<file path="src/rtl/uart_pkg.sv">
// Shared types and constants for the UART transmit arbiter.
package uart_pkg;

    localparam int TMO_W       = 16;
    localparam int ARB_MAX_REQ = 8;

    typedef enum logic [1:0] {
        ARB_IDLE = 2'd0,
        ARB_SEND = 2'd1,
        ARB_DONE = 2'd2
    } arb_state_t;

    // Index of the requester 'off' places after 'base', wrapping at n.
    function automatic int rr_wrap(input int base, input int off, input int n);
        return (base + off) % n;
    endfunction

endpackage

</file>
<file path="src/rtl/uart_rr_picker.sv">
// Combinational round-robin select: first valid requester after the pointer.
module uart_rr_picker
    import uart_pkg::*;
#(
    parameter int NREQ  = 4,
    parameter int IDX_W = $clog2(NREQ)
) (
    input  logic [NREQ-1:0]  req_valid,
    input  logic [IDX_W-1:0] ptr,
    output logic [NREQ-1:0]  grant,
    output logic [IDX_W-1:0] grant_idx
);

    logic found;

    // NOTE: every output gets a default before the loop so no latch is inferred.
    always_comb begin
        grant     = '0;
        grant_idx = '0;
        found     = 1'b0;
        for (int k = 1; k <= NREQ; k++) begin
            if (!found && req_valid[rr_wrap(int'(ptr), k, NREQ)]) begin
                found                                = 1'b1;
                grant[rr_wrap(int'(ptr), k, NREQ)]   = 1'b1;
                grant_idx = IDX_W'(rr_wrap(int'(ptr), k, NREQ));
            end
        end
    end

endmodule

</file>
<file path="src/rtl/uart_tx_arbiter.sv">
// Round-robin sharing of one UART transmitter; one frame in flight at a time.
// Optional SEND watchdog enabled by defining UART_TX_ARB_TIMEOUT_EN.
module uart_tx_arbiter
    import uart_pkg::*;
#(
    parameter int NREQ     = 4,
    parameter int SYNC_STG = 2
) (
    input  logic                    clk,
    input  logic                    rst,
    input  logic                    arb_en,
    input  logic [NREQ-1:0]         req_valid,
    input  logic [NREQ*8-1:0]       req_data,
    output logic [NREQ-1:0]         req_ready,
    output logic [NREQ-1:0]         req_done,
    output logic [$clog2(NREQ)-1:0] owner,
    output logic                    busy,
    input  logic [TMO_W-1:0]        timeout_cycles,
    output logic                    timeout_err,
    output logic [7:0]              uart_din,
    output logic                    uart_tx_en,
    output logic                    uart_bclk_en,
    input  logic                    uart_tx_done,
    input  logic                    uart_br_cfg_err
);

    localparam int IDX_W = $clog2(NREQ);

    arb_state_t          state;
    logic [IDX_W-1:0]    ptr;
    logic [NREQ-1:0]     grant;
    logic [IDX_W-1:0]    grant_idx;
    logic [SYNC_STG-1:0] done_sync;
    logic                done_prev;
    logic                done_rise;
    logic                start;
    logic                tmo_fire;

    uart_rr_picker #(.NREQ(NREQ), .IDX_W(IDX_W)) u_picker (
        .req_valid (req_valid),
        .ptr       (ptr),
        .grant     (grant),
        .grant_idx (grant_idx)
    );

    assign start     = arb_en & ~uart_br_cfg_err & (|req_valid);
    assign busy      = (state != ARB_IDLE);
    assign req_ready = (!rst && state == ARB_IDLE && start) ? grant : '0;
    assign req_done  = (state == ARB_DONE) ? (NREQ'(1) << owner) : '0;
    assign done_rise = done_sync[SYNC_STG-1] & ~done_prev;

    // NOTE: sequential state uses non-blocking assignments so every flop samples pre-edge values.
    always_ff @(posedge clk or posedge rst) begin
        if (rst) begin
            done_sync <= '0;
            done_prev <= 1'b0;
        end else begin
            done_sync <= {done_sync[SYNC_STG-2:0], uart_tx_done};
            done_prev <= done_sync[SYNC_STG-1];
        end
    end

`ifdef UART_TX_ARB_TIMEOUT_EN
    logic [TMO_W-1:0] wdog;

    // Counts SEND cycles from 0; fires on the edge that ends SEND cycle timeout_cycles.
    assign tmo_fire = (state == ARB_SEND) && !done_rise &&
                      (timeout_cycles != '0) && (wdog == timeout_cycles);

    always_ff @(posedge clk or posedge rst) begin
        if (rst) begin
            wdog        <= '0;
            timeout_err <= 1'b0;
        end else begin
            timeout_err <= tmo_fire;
            if (state != ARB_SEND)
                wdog <= '0;
            else if (wdog != '1)
                wdog <= wdog + 1'b1;
        end
    end
`else
    logic unused_tmo;

    assign unused_tmo  = ^timeout_cycles;
    assign tmo_fire    = 1'b0;
    assign timeout_err = 1'b0;
`endif

    always_ff @(posedge clk or posedge rst) begin
        if (rst) begin
            state        <= ARB_IDLE;
            uart_din     <= '0;
            uart_tx_en   <= 1'b0;
            uart_bclk_en <= 1'b0;
            owner        <= '0;
            ptr          <= IDX_W'(NREQ - 1);
        end else begin
            uart_bclk_en <= arb_en;
            case (state)
                ARB_IDLE: begin
                    if (start) begin
                        uart_din   <= req_data[8*grant_idx +: 8];
                        owner      <= grant_idx;
                        ptr        <= grant_idx;
                        uart_tx_en <= 1'b1;
                        state      <= ARB_SEND;
                    end
                end
                ARB_SEND: begin
                    // A completion seen in the same cycle as the watchdog takes priority.
                    if (done_rise) begin
                        uart_tx_en <= 1'b0;
                        state      <= ARB_DONE;
                    end else if (tmo_fire) begin
                        uart_tx_en <= 1'b0;
                        state      <= ARB_IDLE;
                    end
                end
                ARB_DONE: state <= ARB_IDLE;
                default:  state <= ARB_IDLE;
            endcase
        end
    end

endmodule
</file>
<file path="config.mk">
export PLATFORM = asap7
export DESIGN_NAME = uart_tx_arbiter
export DESIGN_NICKNAME = d
export VERILOG_FILES = /design/src/rtl/uart_pkg.sv /design/src/rtl/uart_rr_picker.sv /design/src/rtl/uart_tx_arbiter.sv
export SDC_FILE = /design/constraint.sdc
export NUM_CORES = 1
export LEC_CHECK = 0
export BUFFER_PORTS_ARGS = -buffer_cell BUFx2_ASAP7_75t_R
export CORE_ASPECT_RATIO = 1.4
export CORE_MARGIN = 2.5
export CORE_UTILIZATION = 42
export CORNER = BC
export CTS_CLUSTER_SIZE = 40
export DETAILED_ROUTE_END_ITERATION = 12
export GPL_ROUTABILITY_DRIVEN = 0
export PLACE_DENSITY = 0.77
export SLEW_MARGIN = 15
export SYNTH_ARGS = -nofsm -noshare
export SYNTH_HDL_FRONTEND = slang
export SYNTH_SLANG_ARGS = --single-unit
</file>
<file path="constraint.sdc">
# times in ps, capacitances in fF
create_clock -name clk -period 190 [get_ports clk]
set_clock_uncertainty 10 [all_clocks]
set_input_delay 0 -clock clk [delete_from_list [all_inputs] [get_ports clk]]
set_output_delay 0 -clock clk [all_outputs]
set_load 0.5 [all_outputs]
</file>
==> Word-level counts from Yosys, hierarchy flattened <==
Index checks and enable logic that the tools add are counted.
{ "totals": {"output_inout_bits": 22, "in_bits": 57, "ff_bits": 19} }
{ "op_classes": {"shifts": 2, "bitwise": 12, "order_cmp": 8, "n_mux": 39, "reduce_logical": 24, "n_eq_ne": 4, "n_addsub": 4} }
{ "op_table": {"columns": ["operator", "count"], "rows": [
  ["$shiftx A32 B6 Y8", 1],
  ["$mux W4", 6],
  ["$mux W1", 17],
  ["$lt A3 B4 Y1 const B", 4],
  ["$ge A3 B1 Y1 const B", 4],
  ["$mux W2", 6],
  ["$or A4 B4 Y4", 3],
  ["$logic_and A1 B1 Y1", 9],
  ["$bmux W1 S2", 4],
  ["$demux W1 S2", 4],
  ["$reduce_or A2 Y1", 4],
  ["$add A2 B1 Y2 const B", 2],
  ["$add A2 B2 Y2 const B", 2],
  ["$and A1 B1 Y1 const A", 4],
  ["$logic_not A1 Y1", 4],
  ["$ne A2 B2 Y1 const B", 2],
  ["$pmux W2 S2", 1],
  ["$reduce_and A2 Y1", 2],
  ["$reduce_bool A2 Y1", 2],
  ["$reduce_or A4 Y1", 1],
  ["$shl A1 B2 Y4 const A", 1],
  ["$and A1 B1 Y1", 3],
  ["$reduce_and A3 Y1", 1],
  ["$eq A2 B1 Y1 const B", 1],
  ["other kinds (4)", 5]
]} }

==> Logic depth before layout (Yosys ltp) <==
Gate-level depths: netlist of the first run.
{ "depth": {"depth_word": 17, "mapped_depth": 8, "depth_no_buf": 6} }

==> Cells and area by module <==
From an unflattened synthesis of the first run, not the netlist that was laid out.
{ "hier_totals": {"hier_cells": 153, "area_unflattened_um2": 20.048} }
{ "by_module_without_submodules": {"columns": ["module", "cells_per_inst", "instances", "area_each_um2"], "rows": [
  ["uart_tx_arbiter", 122, 1, 16.942],
  ["uart_rr_picker", 31, 1, 3.106]
]} }

==> Worst setup path after synthesis of the first run <==
Ideal clock, no wire load.
{ "synth_path": {"kind": "reg-to-reg", "startpoint": "register ptr[1]", "endpoint": "register uart_din[7]", "arrival_ps": 186.0, "n_path_buf": 2, "path_stages_with_launch": 9, "period_less_slack_ps": 210.8, "setup_time_ps": 14.8, "required_time_ps": 165.2, "slack_ps": -20.8, "path_cell_list": "DFFASRHQNx1 -> BUFx6f -> AND2x4 -> AO21x1 -> AOI22x1 -> BUFx6f -> AND3x1 -> AO21x1 -> AO221x2"} }
{ "synth_between": {"elab_chain_len": 15} }
{ "synth_lines": {"columns": ["item", "line_no", "source"], "rows": [
  ["start, declared", "uart_tx_arbiter.sv:30", "logic [IDX_W-1:0] ptr;"],
  ["start signal, assigned", "uart_tx_arbiter.sv:97", "ptr <= IDX_W'(NREQ - 1);"],
  ["start signal, assigned", "uart_tx_arbiter.sv:105", "ptr <= grant_idx;"],
  ["$add A2 B1 Y2", "uart_pkg.sv:15", "return (base + off) % n;"],
  ["$bmux W1 S2", "uart_rr_picker.sv:22", "if (!found && req_valid[rr_wrap(int'(ptr), k, NREQ)]) begin"],
  ["$mux W1 (implied by the code) (2 in a row)", "uart_rr_picker.sv:22", null],
  ["$mux W1", "uart_rr_picker.sv:22", null],
  ["$logic_not A1 Y1", "uart_rr_picker.sv:22", null],
  ["$logic_and A1 B1 Y1", "uart_rr_picker.sv:22", null],
  ["$mux W1", "uart_rr_picker.sv:22", null],
  ["$logic_not A1 Y1", "uart_rr_picker.sv:22", null],
  ["$logic_and A1 B1 Y1", "uart_rr_picker.sv:22", null],
  ["$mux W1", "uart_rr_picker.sv:22", null],
  ["$logic_not A1 Y1", "uart_rr_picker.sv:22", null],
  ["$logic_and A1 B1 Y1", "uart_rr_picker.sv:22", null],
  ["$mux W2 (*)", "uart_rr_picker.sv:22", null],
  ["$shiftx A32 B6 Y8 (*)", "uart_tx_arbiter.sv:103", "uart_din <= req_data[8*grant_idx +: 8];"],
  ["end signal, assigned", "uart_tx_arbiter.sv:103", null],
  ["end, declared", "uart_tx_arbiter.sv:20", "output logic [7:0] uart_din,"]
]} }
Every way passes the cells marked *; elsewhere a longest branch is shown, timed or not. The select of a mux whose other input is x is not followed.
A chain may end at the register's enable or synchronous reset.

==> Worst setup path after layout of the first run <==
{ "layout_path": {"startpoint": "register ptr[1]", "endpoint": "register uart_din[4]"} }
The elaborated chain is that of the path after synthesis.

==> results of run 1 <==
## power by group
group | total, mW | switching, mW | internal, mW
clock | 0.0725 | 0.0444 | 0.0282
sequential | 0.248 | 0.0365 | 0.211
combinational | 0.522 | 0.228 | 0.295
## logic make-up after synthesis
group           count (synthesis)
simple gates                   40
compound gates                 59
buf+inv                        34
other cells                     2
flops                          19
## routing by layer
| layer | track usage | vias to the layer above |
|---|---|---|
| M3 | 0.115 | 139 |
| M4 | 0.0213 | 34 |
| M1 | - | 812 |
| M5 | 0.0311 | 0 |
| M2 | 0.0954 | 1033 |
| M7 | 0 | - |
| M6 | 0 | 0 |
## metrics by stage
step	power (mW)	util	setup WS (ps)	instance area, um^2
global placement	0.723	0.610	-20.4	27.1
global route	0.873	0.715	-27.6	31.7
floorplan	0.587	-	-20.3	20.2
detailed placement	0.728	0.610	-23.1	27.1
finish	0.843	0.715	-23.4	31.7
CTS	0.840	0.713	-23.2	31.7
## worst max path at each step
stage / startpoint / to / slack (ps) / cells after the start
after global routing: state[1] / req_ready[2] / -28 / 7
final: ptr[1] / uart_din[4] / -23 / 6
after floorplan: ptr[1] / uart_din[5] / -20 / 8
after CTS: state[1] / req_ready[2] / -23 / 7
after detailed placement: ptr[1] / uart_din[3] / -23 / 7
after global placement: ptr[1] / uart_din[4] / -20 / 7
## flip-flops by register name, summed over array words and instances (netlist names)
register and cells:
uart_bclk_en 1, uart_tx_en 1, done_prev 1, owner 2
ptr 2, done_sync 2, uart_din 8, state 2
## layout by cell type (no fill, tap or decap), drive strengths merged
master,instances
OR3,1
AO221,8
OR4,2
INV,25
OA21,21
OA211,4
TIELO,1
NAND2,2
TIEHI,19
AOI21,4
AND3,20
AO22,1
BUF,135
AND4,4
NOR2,6
AOI22,1
OAI21,4
DFFASRHQN,19
OR2,1
AND2,5
AO21,15
AO32,1
## timing repair
item	4_1_cts	5_1_grt
endpoints found under the hold margin	29	0
cloned	1	0
pin swaps	8	1
resized for setup	7	2
hold buffers	50	0
setup endpoints to repair	13	16
setup buffers	4	0
## layout make-up
class                      instances  area, um^2
timing repair buffer             131        10.1
fill                             239        12.7
inverter                          25        1.11
clock buffer                       4       0.292
sequential                        19        7.20
tie                               20       0.875
multi-input combinational        100        10.5
tap                               58        1.69
## critical path, cell delays in order, from the launching register on
cell,delay [ps]
DFFASRHQNx1,53
BUFx3,21
OA211x2,22
OR4x1,37
AND2x2,24
BUFx3,17
AO221x2,23
==> out/qor.yml, run 1 <==
outcome: "complete, but fails checks"
violations: "negative setup slack"
hpwl_um: 474
arrival_ps: 233
final_cells: 357
cap_violations: 0
final_hold_viol_count: 0
initial_core_util: 0.438
tns_ps: -230
drt-pass1-iter-count: 3
rrSetupSlack_ps: -23
hp-class: "input port to flip-flop"
synth.top_cells.by_count: "INVx1 (24), OA21x2 (21), AND3x1 (20), DFFASRHQNx1 (19), AO21x1 (15)"
layout-drive-gt1-share: 0.595
synth_seq_area_share: 0.371
min_from: "uart_tx_done"
synth-compound-area-share: 0.336
synth.cell_area_um2: 19.4
clkSlewWorstSetupHoldPaths_ps: 23
relSlewSlack: 0.839
final-max-slew-violation-count: 0
setup_violations: 14
post_drt_via_cell_ratio: 5.65
rsz0062_at_grt: "yes"
fmax_mhz: 4690
synth-simple-area-share: 0.188
synth_comb_area_leader: "compound AO/OA/AOI/OAI gates"
area_growth_syn_to_layout_pct: 63.3
hold_end: "done_sync[0]"
synth-xor-area-share: 0
rows: 29
clkSinkCount: 19
synth_cell_types: 27
reg2reg_from: "ptr[1]"
path_max_fanout: 5
numCtsBuffers: 3
cts.htree.levels: 1
finalCritPeriodShare: 1.12
synth_cells: 154
port_buffers: 61
critical_path_required_ps: 210
synth_top_cell_area_share: 0.371
reg2reg_depth: 6
cts_buffer_depth: 2
die-height_um: 13.0
wl_m2_um: 195
placed_cells: 298
drc: 0
core_um2: 44.4
grt_max_degree: 20
worstSetupEndpointType: "flip-flop"
synthTopCellsByArea: "DFFASRHQNx1 (37%), OA21x2 (11%), AND3x1 (9.0%), AO21x1 (6.8%), AO221x2 (6.6%)"
final_antenna_net_count: 0
yosysTopAreaCell: "DFFASRHQNx1"
regToRegEndpoint: "uart_din[4]"
via_count: 2018
overflow: 0
die_w_um: 10.7
max-vdd-ir-drop_mv: 11.1
grt_pass1_vias: 1981
cts_tree: "built"
hold_path_depth: 5
wire_per_inst_um: 1.79
fin_nets: 357
finalCriticalPeriod_ps: 213
clockRootBuffer: "BUFx2"
ys.flop_type: "DFFASRHQNx1"
yosysWarningCount: 1
start_kind: "flip-flop"
power_density_mw_per_mm2: 26600
wl_m3_um: 314
wirelength_um: 639
holdWs_ps: 1.16
layout_setup_ws_ps: -23.4
leakage_nw: 17.1
async_flop_share: 1.00
synth-adder-area-share: 0
die_area_um2: 140
num_io_pins: 79
worstSkewPairLatency_ps: 34
critical_path_class: "flip-flop to flip-flop"
synth-seq-cells: 19
grt_pass1_wl_um: 967
worst_pin_slew_ps: 51.5
yosys.cell_count.top_type: "INVx1"
grt_usage: 0.0542
top_layer: "M5"
drtIter0Drc: 54
antenna_cells: 0
syn_area_per_cell_um2: 0.126
wl_m4_um: 76
(Power assumes the default switching activity.)
==> run 2, diff against run 1 <==
--- a/config.mk
+++ b/config.mk
@@ -6,14 +6,15 @@
 export NUM_CORES = 1
 export LEC_CHECK = 0
 export BUFFER_PORTS_ARGS = -buffer_cell BUFx2_ASAP7_75t_R
-export CORE_ASPECT_RATIO = 1.4
 export CORE_MARGIN = 2.5
-export CORE_UTILIZATION = 42
+export CORE_UTILIZATION = 43
 export CORNER = BC
+export CTS_BUF_LIST = BUFx8_ASAP7_75t_R
 export CTS_CLUSTER_SIZE = 40
 export DETAILED_ROUTE_END_ITERATION = 12
 export GPL_ROUTABILITY_DRIVEN = 0
-export PLACE_DENSITY = 0.77
+export PLACE_DENSITY = 0.79
+export SETUP_SLACK_MARGIN = 10.0
 export SLEW_MARGIN = 15
 export SYNTH_ARGS = -nofsm -noshare
 export SYNTH_HDL_FRONTEND = slang
==> run 2 against run 1 <==
The run still ends with negative setup slack unresolved. Sequential power barely moved. Wire length up 6.4%. Critical path type unchanged. Combinational power is 11% higher.
==> out/qor.yml, run 2 (synthesis gave the netlist of run 1 again) <==
outcome: "complete, but fails checks"  # unchanged
violations: "negative setup slack"  # unchanged
crit_path_max_incr_delay_ps: 43  # was 53 ps
top_register: "uart_din"  # unchanged
crit_family: "compound AO/OA/AOI/OAI gates"  # was simple AND/OR/NAND/NOR gates
start_kind: "flip-flop"  # unchanged
drc: 0  # unchanged
arrival_ps: 222  # was 233 ps
cts_buffer_depth: 2  # unchanged
drtIter0Drc: 46  # was 54
port_buffers: 61  # unchanged
wire_per_inst_um: 1.92  # was 1.79 um
grt_max_degree: 20  # unchanged
hpwl_um: 483  # was 474 um
fin_area_um2: 32.6  # was 31.7 um^2
fillers: 208  # was 239
placed_cells: 291  # was 298
placed_area_um2: 27.2  # was 27.1 um^2
num_io_pins: 79  # unchanged
power.switching_mw: 0.327  # was 0.309 mW
clkSlewWorstSetupHoldPaths_ps: 12  # was 23 ps
cp_num_buf_inv: 2  # unchanged
final_util: 0.758  # was 0.715
numCtsBuffers: 3  # unchanged
fmax_mhz: 4730  # was 4690 MHz
final_hold_viol_count: 0  # unchanged
worstSetupEndpointType: "flip-flop"  # unchanged
layout-drive-gt1-share: 0.609  # was 0.595
critical_path_class: "flip-flop to flip-flop"  # unchanged
post_drt_via_cell_ratio: 6.07  # was 5.65
clockRootBuffer: "BUFx8"  # was BUFx2
grt_pass1_wl_um: 1030  # was 967 um
mostFrequentLayoutCell: "BUFx2"  # unchanged
power_density_mw_per_mm2: 29000  # was 26600 mW/mm^2
initial_core_util: 0.452  # was 0.438
path_cells: "BUFx3, INVx3, OA211x2, OR4x1, NOR2x1, OA21x2, AO221x2"  # was BUFx3, OA211x2, OR4x1, AND2x2, BUFx3, AO221x2
worst_pin_slew_ps: 46.4  # was 51.5 ps
combPwrFrac: 0.610  # was 0.620
finalCritPeriodShare: 1.11  # was 1.12
critical_path_required_ps: 201  # was 210 ps
layout_setup_ws_ps: -21.4  # was -23.4 ps
die_area_um2: 137  # was 140 um^2
p_seq_frac: 0.262  # was 0.294
hp-class: "input port to flip-flop"  # unchanged
rsz0062_at_grt: "yes"  # unchanged
die_w_um: 11.7  # was 10.7 um
setup_violations: 12  # was 14
drt-pass1-iter-count: 4  # was 3
core_um2: 43.0  # was 44.4 um^2
regArea_um2: 7.20  # unchanged
switching_share: 0.346  # was 0.366
slowest_stage: "DFFASRHQNx1"  # unchanged
clockPowerShare: 0.128  # was 0.086
clkSinkCount: 19  # unchanged
cap_violations: 0  # unchanged
via_count: 2154  # was 2018
leakage_nw: 18.3  # was 17.1 nW
area_growth_syn_to_layout_pct: 68.0  # was 63.3%
grt_usage: 0.0594  # was 0.0542
final_cells: 355  # was 357
path_max_fanout: 5  # unchanged
final_cell_mix: "BUFx2 (107), BUFx3 (26), INVx1 (25)"  # was BUFx2 (112), INVx1 (24), OA21x2 (21)
fin_nets: 365  # was 357
antenna_cells: 0  # unchanged
finalCriticalPeriod_ps: 211  # was 213 ps
worstSkewPairLatency_ps: 34  # about the same
report.power.total_mw: 0.946  # was 0.843 mW
wirelength_um: 680  # was 639 um
final_antenna_net_count: 0  # unchanged
largest_reg_flops: 8  # unchanged
multiInputGateArea_um2: 10.5  # about the same
relSlewSlack: 0.855  # was 0.839
p_int_mw: 0.619  # was 0.534 mW
cts.htree.levels: 1  # unchanged
grt_pass1_vias: 2039  # was 1981
max-vdd-ir-drop_mv: 6.57  # was 11.1 mV
cts_tree: "built"  # unchanged
die-height_um: 11.7  # was 13.0 um
final-max-slew-violation-count: 0  # unchanged
overflow: 0  # unchanged
rows: 24  # was 29
[run 2: power by group through the flow]
stage | Clock (mW) | Combinational (mW) | Sequential (mW)
2_1_floorplan | 0 | 0.346 | 0.243
3_3_place_gp | 0 | 0.488 | 0.252
3_5_place_dp | 0 | 0.489 | 0.254
4_1_cts | 0.123 | 0.553 | 0.247
5_1_grt | 0.127 | 0.601 | 0.250
6_report | 0.121 | 0.577 | 0.247
[run 2: worst register-to-register path: stages, from the launching register on]
cell and delay, ps:
DFFASRHQNx1 43, BUFx3 18, INVx3 7, OA211x2 25, OR4x1 36, NOR2x1 24, OA21x2 20, AO221x2 15
[run 2: metrics by stage]
stage               hold WS [ps]  setup TNS [ps]  setup slack, ps
floorplan                  -20.0            -163            -20.3
global placement           -8.84            -119            -15.5
detailed placement         -8.80            -147            -19.3
CTS                         1.93            -177            -18.2
global route                4.55            -253            -23.5
finish                      3.61            -199            -21.4
[run 2: worst paths after layout]
| kind | slack [ps] | to | from | cells past startpoint |
|---|---|---|---|---|
| setup / recovery | -21 | uart_din[3] | ptr[1] | 7 |
| setup reg to reg | -21 | uart_din[3] | ptr[1] | 7 |
| max in group asynchronous | 132 | ptr[1] | rst | 5 |
| hold reg to reg | 21 | done_sync[1] | done_sync[0] | 1 |
| hold / removal | 4 | done_sync[0] | uart_tx_done | 5 |
| min in group asynchronous | 10 | done_prev | rst | 5 |
[run 2: final cells by class]
type | instances | share of cell area
repair buffers | 139 | 0.335
multi-input cells | 100 | 0.322
flip-flops and latches | 19 | 0.221
well taps | 48 | 0.0429
inverters | 25 | 0.0344
tie cells | 20 | 0.0268
clock buffers | 3 | 0.0161
clock inverters | 1 | 0.00134
[run 2: repair_timing]
item	CTS	global route
pin swaps	6	5
cloned	1	0
endpoints found under the hold margin	29	0
gates resized for setup	9	4
setup buffers	7	4
hold buffers	50	0
setup endpoints to repair	14	16
[run 2: layer usage]
| metal | part of all wire | vias to the layer above | GRT usage | wire (um) |
|---|---|---|---|---|
| M4 | 0.11 | 45 | 0.0196 | 76 |
| M5 | 0.13 | 0 | 0.0520 | 87 |
| M6 | 0 | 0 | 0 | 0 |
| M1 | - | 828 | - | - |
| M3 | 0.46 | 167 | 0.109 | 314 |
| M2 | 0.30 | 1114 | 0.112 | 202 |
| M7 | 0 | - | 0 | 0 |
==> run 3, diff against run 2 <==
--- a/config.mk
+++ b/config.mk
@@ -7,13 +7,13 @@
 export LEC_CHECK = 0
 export BUFFER_PORTS_ARGS = -buffer_cell BUFx2_ASAP7_75t_R
 export CORE_MARGIN = 2.5
-export CORE_UTILIZATION = 43
+export CORE_UTILIZATION = 48
 export CORNER = BC
 export CTS_BUF_LIST = BUFx8_ASAP7_75t_R
 export CTS_CLUSTER_SIZE = 40
 export DETAILED_ROUTE_END_ITERATION = 12
 export GPL_ROUTABILITY_DRIVEN = 0
-export PLACE_DENSITY = 0.79
+export PLACE_DENSITY = 0.83
 export SETUP_SLACK_MARGIN = 10.0
 export SLEW_MARGIN = 15
 export SYNTH_ARGS = -nofsm -noshare
==> constraint.sdc (replaced) <==
# times in ps, capacitances in fF
create_clock -name clk -period 200 [get_ports clk]
set_clock_uncertainty 10 [all_clocks]
set_input_delay 40 -clock clk [delete_from_list [all_inputs] [get_ports clk]]
set_output_delay 40 -clock clk [all_outputs]
set_load 0.5 [all_outputs]
==> run 3 against run 2 <==
Sequential power decreased by 5%. Utilization is 1.6 points higher. Cell count is 15% lower. Global-route usage fell by 0.56 points. The flow still finishes with violations (negative setup slack). Hold slack better by 3.2 ps. Largest power group unchanged. Count of clock-buffer cells in the layout stayed put. Clock power down 4%. Non-clock buffer count fell by 47. Sequential share of layout area grew 2.7 points. Critical path depth down 1. Sequential cell count is the same.
==> out/qor.yml, run 3 (synthesis gave the netlist of run 1 again) <==
drt-pass1-iter-count: 4  # unchanged
reg2reg_from: "ptr[1]"  # unchanged
final_cell_mix: "BUFx2 (55), BUFx3 (32), INVx1 (22)"  # was BUFx2 (107), BUFx3 (26), INVx1 (25)
crit_path_max_incr_delay_ps: 46  # was 43 ps
initial_core_util: 0.518  # was 0.452
cts_tree: "built"  # unchanged
worstSkewPairLatency_ps: 34  # about the same
place_ws_ps: -17.8  # was -19.3 ps
via_count: 1881  # was 2154
path_max_fanout: 3  # was 5
grt_pass1_wl_um: 876  # was 1030 um
placed_cells: 292  # was 291
area_growth_syn_to_layout_pct: 49.5  # was 68.0%
outcome: "complete, but fails checks"  # unchanged
rrSetupSlack_ps: -22  # was -21 ps
grt_pass1_vias: 1840  # was 2039
hold_path_depth: 2  # was 5
slowest_stage: "DFFASRHQNx1"  # unchanged
arrival_ps: 183  # was 222 ps
cap_violations: 0  # unchanged
post_drt_via_cell_ratio: 6.21  # was 6.07
clockRootBuffer: "BUFx8"  # unchanged
layout-drive-gt1-share: 0.548  # was 0.609
final-max-slew-violation-count: 0  # unchanged
final_cells: 303  # was 355
rsz0062_at_grt: "yes"  # unchanged
drc: 0  # unchanged
wirelength_um: 574  # was 680 um
grt_usage: 0.0538  # was 0.0594
numCtsBuffers: 3  # unchanged
num_io_pins: 79  # unchanged
reg2reg_depth: 8  # was 7
rows: 22  # was 24
path_cells: "NAND2x1, OR3x1, AOI21x1, AND2x2, OA211x2, BUFx3"  # was BUFx3, INVx3, OA211x2, OR4x1, NOR2x1, OA21x2, AO221x2
worstSetupEndpointType: "output port"  # was flip-flop
cts_buffer_depth: 2  # unchanged
finalCritPeriodShare: 1.17
regArea_um2: 7.20  # unchanged
antenna_cells: 0  # unchanged
grt_max_degree: 20  # unchanged
fillers: 196  # was 208
relSlewSlack: 0.858  # was 0.855
fmax_mhz: 4290
top_register: "uart_din"  # unchanged
die-height_um: 11.4  # was 11.7 um
fin_nets: 317  # was 365
critical_path_class: "flip-flop to output port"  # was flip-flop to flip-flop
core_um2: 37.5  # was 43.0 um^2
holdWs_ps: 6.81  # was 3.61 ps
mostFrequentLayoutCell: "BUFx2"  # unchanged
tns_ps: -284  # was -199 ps
finalCriticalPeriod_ps: 233
drtIter0Drc: 64  # was 46
worst_pin_slew_ps: 45.5  # was 46.4 ps
cts.htree.levels: 1  # unchanged
start_kind: "flip-flop"  # unchanged
final_antenna_net_count: 0  # unchanged
cp-startpoint: "state[1]"  # was ptr[1]
critical_path_required_ps: 150  # was 201 ps
regToRegEndpoint: "uart_din[2]"  # was uart_din[3]
setup_violations: 14  # was 12
largest_reg_flops: 8  # unchanged
power_density_mw_per_mm2: 29200  # was 29000 mW/mm^2
hpwl_um: 496  # was 483 um
clkSlewWorstSetupHoldPaths_ps: 11  # was 12 ps
final_hold_viol_count: 0  # unchanged
overflow: 0  # unchanged
die_area_um2: 129  # was 137 um^2
clkSinkCount: 19  # unchanged
min_from: "uart_tx_done"  # unchanged
violations: "negative setup slack"  # unchanged
die_w_um: 11.4  # was 11.7 um
layout_setup_ws_ps: -33.4  # was -21.4 ps
multiInputGateArea_um2: 10.4  # was 10.5 um^2
hold_end: "done_sync[0]"  # unchanged
port_buffers: 61  # unchanged
hp-class: "input port to flip-flop"  # unchanged
max-vdd-ir-drop_mv: 8.87  # was 6.57 mV
wire_per_inst_um: 1.89  # was 1.92 um
leakage_nw: 16.3  # was 18.3 nW
-- run 3: worst max-delay path by stage --
stage / to / slack, ps / cells past startpoint
2_1_floorplan: uart_din[5] / -10 / 8
3_3_place_gp: uart_din[1] / -19 / 7
3_5_place_dp: uart_din[1] / -18 / 7
4_1_cts: req_ready[2] / -34 / 6
5_1_grt: req_ready[2] / -39 / 6
6_report: req_ready[2] / -33 / 6
-- run 3: layout make-up --
| class | instances | share of cell area |
|---|---|---|
| Clock buffer | 3 | 0.0181 |
| Clock inverter | 1 | 0.00201 |
| Inverter | 25 | 0.0396 |
| Multi-Input combinational cell | 99 | 0.359 |
| Sequential cell | 19 | 0.248 |
| Tap cell | 44 | 0.0442 |
| Tie cell | 20 | 0.0301 |
| Timing Repair Buffer | 92 | 0.259 |
-- run 3: per-layer routing --
metal | wire (um) | up-vias | GRT usage
M7 | 0 | - | 0
M6 | 0 | 0 | 0
M5 | 82 | 0 | 0.0483
M4 | 54 | 47 | 0.0210
M3 | 262 | 128 | 0.103
M2 | 175 | 975 | 0.0931
M1 | - | 731 | -
-- run 3: metrics by stage --
step / util / power, mW / instance area, um^2
after global placement: 0.731 / 0.699 / 27.4
after floorplan: - / 0.558 / 20.2
after CTS: 0.771 / 0.848 / 28.9
after detailed placement: 0.731 / 0.704 / 27.4
after global routing: 0.774 / 0.878 / 29.1
final: 0.774 / 0.848 / 29.1
-- run 3: where the power goes --
group / internal (mW) / switching (mW) / leakage [nW]
clock network: 0.0696 / 0.0465 / 0.489
logic: 0.280 / 0.217 / 13.6
registers: 0.202 / 0.0331 / 2.19
total: 0.552 / 0.296 / 16.3
-- run 3: timing repair --
action,in CTS,in global routing
hold buffers,2,0
setup buffers,5,0
gates resized for setup,15,2
endpoints found under the hold margin,2,0
pin swaps,16,7
endpoints found under the setup margin,18,20
-- run 3: worst max-delay path, delay by kind of cell, from the launching register on --
kind / cells / cell delay (ps)
buf+inv: 1 / 12
flops: 1 / 46
simple gates: 3 / 57
compound gates: 2 / 34
